$ cat src/rtl/mux4x1_sel.sv
// Word selector for the rv32i write-back path: combinational salMux plus registered copy and illegal-select flag.
// Define MUX4X1_E4_EN to add the fourth input e4 on sel=3, which also makes every select code legal.
module mux4x1_sel #(
   parameter int WIDTH = 32
) (
   input  logic             clk,
   input  logic             rst,
   input  logic [WIDTH-1:0] e1,
   input  logic [WIDTH-1:0] e2,
   input  logic [WIDTH-1:0] e3,
`ifdef MUX4X1_E4_EN
   input  logic [WIDTH-1:0] e4,
`endif
   input  logic [1:0]       sel,
   output logic [WIDTH-1:0] salMux,
   output logic [WIDTH-1:0] salMux_q,
   output logic             sel_err
);

   logic selIllegal;

   // Zero-latency decode; unmapped codes fall to the zero default so no latch can form.
   always_comb begin
      salMux     = '0;
      selIllegal = 1'b0;
      case (sel)
         2'd0: salMux = e1;
         2'd1: salMux = e2;
         2'd2: salMux = e3;
`ifdef MUX4X1_E4_EN
         2'd3: salMux = e4;
`else
         2'd3: selIllegal = 1'b1;
`endif
         default: salMux = '0;
      endcase
   end

   always_ff @(posedge clk) begin
      if (rst) begin
         salMux_q <= '0;
      end else begin
         salMux_q <= salMux;
      end
   end

`ifdef MUX4X1_E4_EN
   assign sel_err = 1'b0;
   logic unusedIllegal;
   assign unusedIllegal = selIllegal;
`else
   logic selErrQ;

   // Not sticky: reflects only the select code seen at the previous edge.
   always_ff @(posedge clk) begin
      if (rst) begin
         selErrQ <= 1'b0;
      end else begin
         selErrQ <= selIllegal;
      end
   end

   assign sel_err = selErrQ;
`endif

endmodule

$ cat config.mk
export PLATFORM = ihp-sg13g2
export DESIGN_NAME = mux4x1_sel
export DESIGN_NICKNAME = d
export VERILOG_FILES = /design/src/rtl/mux4x1_sel.sv
export SDC_FILE = /design/constraint.sdc
export NUM_CORES = 1
export LEC_CHECK = 0
export ABC_AREA = 1
export BUFFER_PORTS_ARGS = -buffer_cell sg13g2_buf_2
export CAP_MARGIN = 40
export CORE_MARGIN = 35
export CORE_UTILIZATION = 33
export CTS_BUF_LIST = sg13g2_buf_16
export CTS_CLUSTER_DIAMETER = 40
export DETAILED_ROUTE_END_ITERATION = 12
export SLEW_MARGIN = 40
export SYNTH_ARGS = -nofsm -noshare
export SYNTH_HDL_FRONTEND = slang
export SYNTH_SLANG_ARGS = --single-unit
export TNS_END_PERCENT = 5
$ cat constraint.sdc
create_clock -name clk -period 1.4 [get_ports clk]
set_clock_uncertainty 0.1 [all_clocks]
set_input_delay 0.07 -clock clk [delete_from_list [all_inputs] [get_ports clk]]
set_output_delay 0.07 -clock clk [all_outputs]
set_load 0.02 [all_outputs]
==> results.py, run 1 <==
metrics = {
    "synth": {
        "synth_area_per_cell_sq_um": 13.6,
        "ys_warn_count": 1,
        "syn_inst": 280,
        "ys_seq_area_share_pct": 42.4,
        "mappedNetlistArea_sq_um": 3810,
        "synth_area_leaders": "dfrbpq_1 (42%), nand2_1 (16%), nor2b_1 (10%), nand3_1 (7.6%), nor2b_2 (6.7%)",
        "synth_seq_cells": 33,
        "ys_types": 17,
        "yosys.area.top_type": "dfrbpq_1",
        "synth.top_cell.area_share_pct": 42.4,
    },
    "floorplan": {
        "row_count": 27,
        "nWellTaps": 0,
        "die_x_um": 177,
        "core_area_sq_um": 10900,
        "io_pins": 165,
        "start_util_pct": 34.9,
        "die_h_um": 177,
        "dieArea_sq_um": 31500,
    },
    "grt": {
        "grt_pass1_wl_um": 20000,
        "antenna_found_initial": 0,
        "grt_use_total_pct": 6.15,
        "grt_max_degree": 9,
        "grt-ovfl-total": 0,
        "grt_pass1_vias": 2346,
    },
    "clocking": {
        "cts_tree": "built",
        "h-tree-depth": 3,
        "cts.sinks": 33,
        "cts_resized": 0,
        "cts_buffer_depth": 2,
        "clkTransAtPathRegs_ns": 0.02,
        "cts_buffers": 9,
        "cts_root_buf": "buf_16",
    },
    "placed_design": {
        "post-place-ws_ns": 0.246,
        "dpl-instance-area_sq_um": 5410,
        "place_inst": 481,
        "port_buffers": 164,
        "post-dp-hpwl_um": 12900,
        "place_congestion": 0.610,
    },
    "worst_hold_path": {
        "hold_end": "salMux_q[6]$_SDFF_PP0_",
        "hp-start": "e2[6]",
        "worstHoldPathType": "in -> reg",
        "holdPathStages": 4,
    },
    "detailed_routing": {
        "routed-via-count": 2259,
        "drtAntennaViolNets": 0,
        "drtIter0Drc": 140,
        "drtPass1Iterations": 5,
        "drc_errors": 0,
        "dr_wl_metal3_um": 6590,
        "metal2_length_um": 7520,
        "drt_wl_total_um": 14500,
        "dr_wl_metal4_um": 384,
        "wire_per_inst_um": 29.2,
        "viasPerCell": 4.54,
    },
    "critical_path": {
        "path_max_fanout": 8,
        "crit_required_ns": 1.34,
        "arrival_ns": 1.11,
        "end_kind": "flop",
        "cp-start-kind": "primary input",
        "critical_path_class": "in -> reg",
    },
    "sta": {
        "worst_slew_pin_slew_ns": 0.213,
        "slew_violations": 0,
        "maxSlewHeadroom_pct": 91.5,
        "final.setup.tns_ns": 0,
        "drv_fanout": 0,
        "min_period_over_period_pct": 83.5,
        "rsz0062_at_grt": "no",
        "timing.final.ws_setup_ns": 0.231,
        "finalHoldViolations": 0,
        "max_freq_ghz": 0.855,
        "fin_crit_ns": 1.17,
        "setup_viol": 0,
    },
    "run_status": {
        "status": "finished, final reports clean",
    },
    "layout": {
        "fin_nets": 593,
        "final_common_cell": "buf_2",
        "post-route-cell-area_sq_um": 5870,
        "drive_gt1_share_pct": 41.8,
        "layout_common_cells": "buf_2 (165), nand2_1 (86), nor2b_1 (44)",
        "stdcell_count": 498,
        "syn2layout_area_growth_pct": 54.1,
        "antenna_cells": 0,
    },
    "pwr": {
        "power_mw": 3.17,
        "powerDensity_nw_per_um2": 539,
        "ir_worst_vdd_mv": 13.2,
        "p_leak_nw": 346,
    },
    "run": {
        "maxCapViolCount": 0,
    },
}
## area by class of cell
class | instances | area [sq um]
fillers | 695 | 5050
multi-input cells | 196 | 1710
repair buffers | 185 | 1650
flip-flops and latches | 33 | 1620
clock buffers | 9 | 408
tie cells | 33 | 240
inverters | 35 | 205
clock inverters | 7 | 38.1
## critical path, stage by stage
cell,delay [ns]
dlygate4sd3_1,0.37
buf_2,0.08
inv_1,0.14
buf_1,0.17
buf_1,0.14
nor2b_2,0.13
## synthesized netlist by cell type
library cell / n
buf_4: 3
nand2_1: 86
nand3_1: 32
nor2b_2: 20
tiehi: 1
buf_16: 1
buf_1: 5
nor2_1: 1
nor2_2: 2
nand2_2: 10
buf_8: 6
nor2b_1: 44
nor3_1: 1
inv_1: 33
dfrbpq_1: 33
inv_2: 1
inv_8: 1
## kinds of logic (layout without fill, tap and decap cells)
kind of cell           Yosys count  count (layout)  share of synthesized area, %
DFF                             33              33                          42.4
buffers and inverters           50             236                          12.4
and+or+nand+nor                196             196                          45.0
other                            1              33                         0.190
## state kept, by name (all words and copies together), names as in the netlist
register  count
salMux_q     32
sel_err       1
## where the power goes
| part | switching, mW | internal (mW) |
|---|---|---|
| combinational | 0.281 | 0.226 |
| clock | 0.359 | 0.947 |
| sequential | 0.00829 | 1.34 |
## through the flow
stage / util, % / hold slack [ns]
finish: 53.8 / 0.0865
global route: 53.8 / 0.0873
CTS: 53.8 / 0.0757
detailed placement: 49.5 / 0.103
global placement: 49.5 / 0.0984
floorplan: - / 0.0287
## metal layers
layer | GRT usage (%) | part of all wire [%]
Metal2 | 15.1 | 52
Metal3 | 10.0 | 45
Metal4 | 0 | 2.6
Metal5 | 0 | 0.35
## repair_timing
action | 4_1_cts | 5_1_grt
hold endpoints to repair | 1 | 0
setup endpoints to repair | 0 | 0
setup buffers | 0 | 0
hold buffers | 1 | 0
## worst max path at each step
stage	start	to	slack, ns	depth (start not counted)
finish	rst	salMux_q[15]$_SDFF_PP0_	0.23	6
global route	sel[0]	salMux[8]	0.14	9
CTS	rst	salMux_q[13]$_SDFF_PP0_	0.23	6
detailed placement	sel[0]	salMux[8]	0.25	9
global placement	sel[0]	salMux[24]	0.27	9
floorplan	sel[0]	salMux_q[11]$_SDFF_PP0_	0.60	7
Power figures use the tool's default switching activity.
==> run 2, diff against run 1 <==
clock period = 1.1 ns   (was 1.4 ns; I/O delays follow)
==> results.py, run 2 (same netlist as run 1, synthesis figures left out) <==
metrics = {
    "placed_design": {
        "post-dp-hpwl_um": 12900,
        "dpl-instance-area_sq_um": 5460,
        "port_buffers": 164,
        "place_congestion": 0.608,
    },
    "detailed_routing": {
        "metal2_length_um": 7370,
        "drtIter0Drc": 81,
        "drtPass1Iterations": 4,
        "drtAntennaViolNets": 0,
        "wire_per_inst_um": 28.9,
        "drc_errors": 0,
        "drt_wl_total_um": 14500,
        "routed-via-count": 2277,
        "dr_wl_metal3_um": 6860,
        "dr_wl_metal4_um": 218,
        "viasPerCell": 4.54,
    },
    "sta": {
        "drv_fanout": 0,
        "worst_slew_pin_slew_ns": 0.220,
        "max_freq_ghz": 0.986,
        "finalHoldViolations": 0,
        "rsz0062_at_grt": "no",
        "setup_viol": 0,
        "maxSlewHeadroom_pct": 91.2,
        "final.setup.tns_ns": 0,
        "min_period_over_period_pct": 92.2,
        "slew_violations": 0,
        "fin_crit_ns": 1.01,
    },
    "floorplan": {
        "die_h_um": 177,
        "nWellTaps": 0,
        "io_pins": 165,
        "die_x_um": 177,
        "start_util_pct": 34.9,
        "core_area_sq_um": 10900,
        "row_count": 27,
        "dieArea_sq_um": 31500,
    },
    "clocking": {
        "cts.sinks": 33,
        "h-tree-depth": 3,
        "cts_buffer_depth": 2,
        "cts_root_buf": "buf_16",
        "cts_buffers": 9,
        "clkTransAtPathRegs_ns": 0.02,
        "cts_tree": "built",
    },
    "pwr": {
        "ir_worst_vdd_mv": 11.9,
        "powerDensity_nw_per_um2": 683,
        "p_leak_nw": 349,
        "power_mw": 4.04,
    },
    "layout": {
        "final_core_utilization_pct": 54.2,
        "layout_common_cells": "buf_2 (167), nand2_1 (86), nor2b_1 (44)",
        "top_register": "salMux_q",
        "post-route-cell-area_sq_um": 5920,
        "drive_gt1_share_pct": 42.2,
        "n_fill_cell": 667,
        "largest_register_ffs": 32,
        "antenna_cells": 0,
        "syn2layout_area_growth_pct": 55.4,
        "fin_nets": 597,
        "final_common_cell": "buf_2",
    },
    "grt": {
        "grt_max_degree": 9,
        "grt-ovfl-total": 0,
        "antenna_found_initial": 0,
        "grt_use_total_pct": 6.11,
        "grtUsagemetal4_pct": 0,
        "use_metal2_pct": 14.6,
        "top_usage_layer": "Metal2",
        "use_metal3_pct": 10.2,
        "grt_pass1_vias": 2414,
        "grt_pass1_wl_um": 19900,
    },
    "critical_path": {
        "critical_path_class": "in -> reg",
        "crit_required_ns": 1.04,
        "arrival_ns": 0.95,
        "path_max_fanout": 8,
        "end_kind": "flop",
        "cp-start-kind": "primary input",
    },
    "worst_hold_path": {
        "hp-start": "sel[1]",
        "hold_end": "sel_err$_SDFF_PP0_",
        "worstHoldPathType": "in -> reg",
        "holdPathStages": 3,
    },
    "run": {
        "maxCapViolCount": 0,
    },
    "run_status": {
        "status": "finished, final reports clean",
    },
}
## run 2: worst max path at each step
| stage | to | from | slack, ns | cells after the start |
|---|---|---|---|---|
| after detailed placement | salMux[30] | sel[0] | 0.11 | 9 |
| after floorplan | salMux_q[11]$_SDFF_PP0_ | sel[0] | 0.32 | 7 |
| final | salMux_q[3]$_SDFF_PP0_ | rst | 0.09 | 5 |
| after global placement | salMux[0] | sel[1] | 0.15 | 8 |
| after global routing | salMux_q[3]$_SDFF_PP0_ | rst | 0.003 | 5 |
| after CTS | salMux_q[21]$_SDFF_PP0_ | rst | 0.04 | 5 |
## run 2: critical path, cell delays in order
cell	delay, ns
dlygate4sd3_1	0.36
buf_2	0.08
inv_1	0.13
buf_1	0.19
nor2b_1	0.13
## run 2: area by class of cell
type	instances	area, sq um	share of cell area, %
multi-input cells	196	1710	29.0
repair buffers	189	1700	28.7
flip-flops and latches	33	1620	27.3
clock buffers	9	408	6.90
tie cells	33	240	4.05
inverters	35	205	3.46
clock inverters	7	38.1	0.644
## run 2: report_power, final
group | total (mW) | internal, mW | switching (mW)
Clock | 1.67 | 1.21 | 0.460
Sequential | 1.72 | 1.71 | 0.0105
Combinational | 0.656 | 0.294 | 0.363
Total | 4.04 | 3.21 | 0.833
## run 2: per-layer routing
layer | vias to the layer above | share of wire (%)
Metal3 | 47 | 47
Metal2 | 955 | 51
Metal1 | 1265 | -
Metal5 | - | 0.23
Metal4 | 10 | 1.5
## run 2: metrics by stage
stage | setup WS (ns) | std cells | hold WS (ns)
6_report | 0.0856 | 502 | 0.0494
5_1_grt | 0.00258 | 502 | 0.0623
4_1_cts | 0.0402 | 502 | 0.0364
3_5_place_dp | 0.114 | 485 | 0.0897
3_3_place_gp | 0.151 | 485 | 0.0826
2_1_floorplan | 0.317 | 312 | 0.0137
## run 2: what timing repair did
| item | in CTS | in global routing |
|---|---|---|
| setup buffers | 0 | 0 |
| gates resized for setup | 0 | 1 |
| hold buffers | 1 | 0 |
| endpoints found under the hold margin | 1 | 0 |
| setup endpoints to repair | 0 | 7 |
==> run 3, diff against run 2 <==
CORE_ASPECT_RATIO = 0.7   (was unset)
SLEW_MARGIN = unset   (was 40)
==> results.py, run 3 (same netlist as run 1, synthesis figures left out) <==
metrics = {
    "critical_path": {
        "end_kind": "flop",
        "crit_required_ns": 1.04,
        "path_max_fanout": 8,
        "critical_path_class": "in -> reg",
        "cp-start-kind": "primary input",
        "arrival_ns": 0.97,
    },
    "floorplan": {
        "die_x_um": 198,
        "die_h_um": 160,
        "nWellTaps": 0,
        "io_pins": 165,
        "start_util_pct": 34.2,
        "dieArea_sq_um": 31700,
        "core_area_sq_um": 11100,
        "row_count": 23,
    },
    "clocking": {
        "h-tree-depth": 3,
        "cts.sinks": 33,
        "clkTransAtPathRegs_ns": 0.02,
        "cts_tree": "built",
        "cts_buffers": 9,
        "cts_root_buf": "buf_16",
        "cts_buffer_depth": 2,
        "cts_resized": 0,
    },
    "run_status": {
        "status": "finished, final reports clean",
    },
    "sta": {
        "timing.final.ws_setup_ns": 0.0735,
        "rsz0062_at_grt": "no",
        "slew_violations": 0,
        "drv_fanout": 0,
        "final.setup.tns_ns": 0,
        "fin_crit_ns": 1.03,
        "setup_viol": 0,
        "finalHoldViolations": 0,
        "min_period_over_period_pct": 93.3,
        "maxSlewHeadroom_pct": 91.7,
        "max_freq_ghz": 0.974,
        "worst_slew_pin_slew_ns": 0.209,
    },
    "layout": {
        "top_register": "salMux_q",
        "final_core_utilization_pct": 53.8,
        "fin_nets": 598,
        "drive_gt1_share_pct": 42.7,
        "antenna_cells": 0,
        "layout_common_cells": "buf_2 (166), nand2_1 (86), nor2b_1 (44)",
        "largest_register_ffs": 32,
        "final_common_cell": "buf_2",
        "syn2layout_area_growth_pct": 57.2,
    },
    "detailed_routing": {
        "drt_wl_total_um": 14500,
        "drtIter0Drc": 115,
        "drtPass1Iterations": 4,
        "wire_per_inst_um": 28.8,
        "drtAntennaViolNets": 0,
        "viasPerCell": 4.50,
        "drc_errors": 0,
        "routed-via-count": 2266,
    },
    "grt": {
        "antenna_found_initial": 0,
        "grt_pass1_wl_um": 19800,
        "grt-ovfl-total": 0,
        "grt_use_total_pct": 5.97,
        "grt_max_degree": 9,
        "grt_pass1_vias": 2441,
    },
    "pwr": {
        "p_leak_nw": 363,
        "ir_worst_vdd_mv": 16.8,
        "powerDensity_nw_per_um2": 679,
    },
    "run": {
        "maxCapViolCount": 0,
    },
    "worst_hold_path": {
        "holdPathStages": 3,
        "worstHoldPathType": "in -> reg",
    },
    "placed_design": {
        "post-dp-hpwl_um": 12800,
        "port_buffers": 164,
        "place_congestion": 0.597,
        "post-place-ws_ns": 0.0880,
    },
}
run 3: cell count changes in the layout (fill, tap and decap cells not counted), sizes merged:
cell and change:
buf +1
run 3: path summary, 6_finish.rpt:
kind                       to  slack [ns]    from
max   salMux_q[18]$_SDFF_PP0_        0.07     rst
min        sel_err$_SDFF_PP0_        0.06  sel[1]
run 3: report_power, final:
group | total [mW] | switching [mW] | internal [mW]
sequential | 1.72 | 0.00993 | 1.71
combinational | 0.669 | 0.364 | 0.305
clock | 1.68 | 0.471 | 1.21
total | 4.07 | 0.845 | 3.22
run 3: timing repair:
item	CTS	global route
setup buffers	0	1
endpoints found under the hold margin	1	0
hold buffers	1	0
setup endpoints to repair	0	2
run 3: metrics by stage:
step                      power (mW)  hold WS [ns]  instance area, sq um  instances
after floorplan                 2.09        0.0137                  4040        312
after CTS                       4.11        0.0506                  5980        502
after global placement          2.40        0.0848                  5520        485
after detailed placement        2.41        0.0853                  5520        485
final                           4.07        0.0600                  5990        503
after global routing            4.23        0.0655                  5990        503
run 3: worst max-delay path, cell delays in order:
cell and delay (ns):
dlygate4sd3_1 0.37, buf_2 0.08, inv_1 0.14, buf_1 0.18, nor2b_2 0.13
run 3: layer usage:
metal   track usage (%)  vias up  wire [um]
Metal5                0        -          0
Metal2             13.1      963       7100
Metal1                -     1271          -
Metal4                0        0        168
Metal3             10.9       32       7240
run 3: final cells by class:
cell class              count  area, sq um
clock buffers               9          408
clock inverters             7         38.1
fillers                   670         5150
inverters                  35          205
multi-input cells         196         1710
flip-flops and latches     33         1620
tie cells                  33          240
repair buffers            190         1770
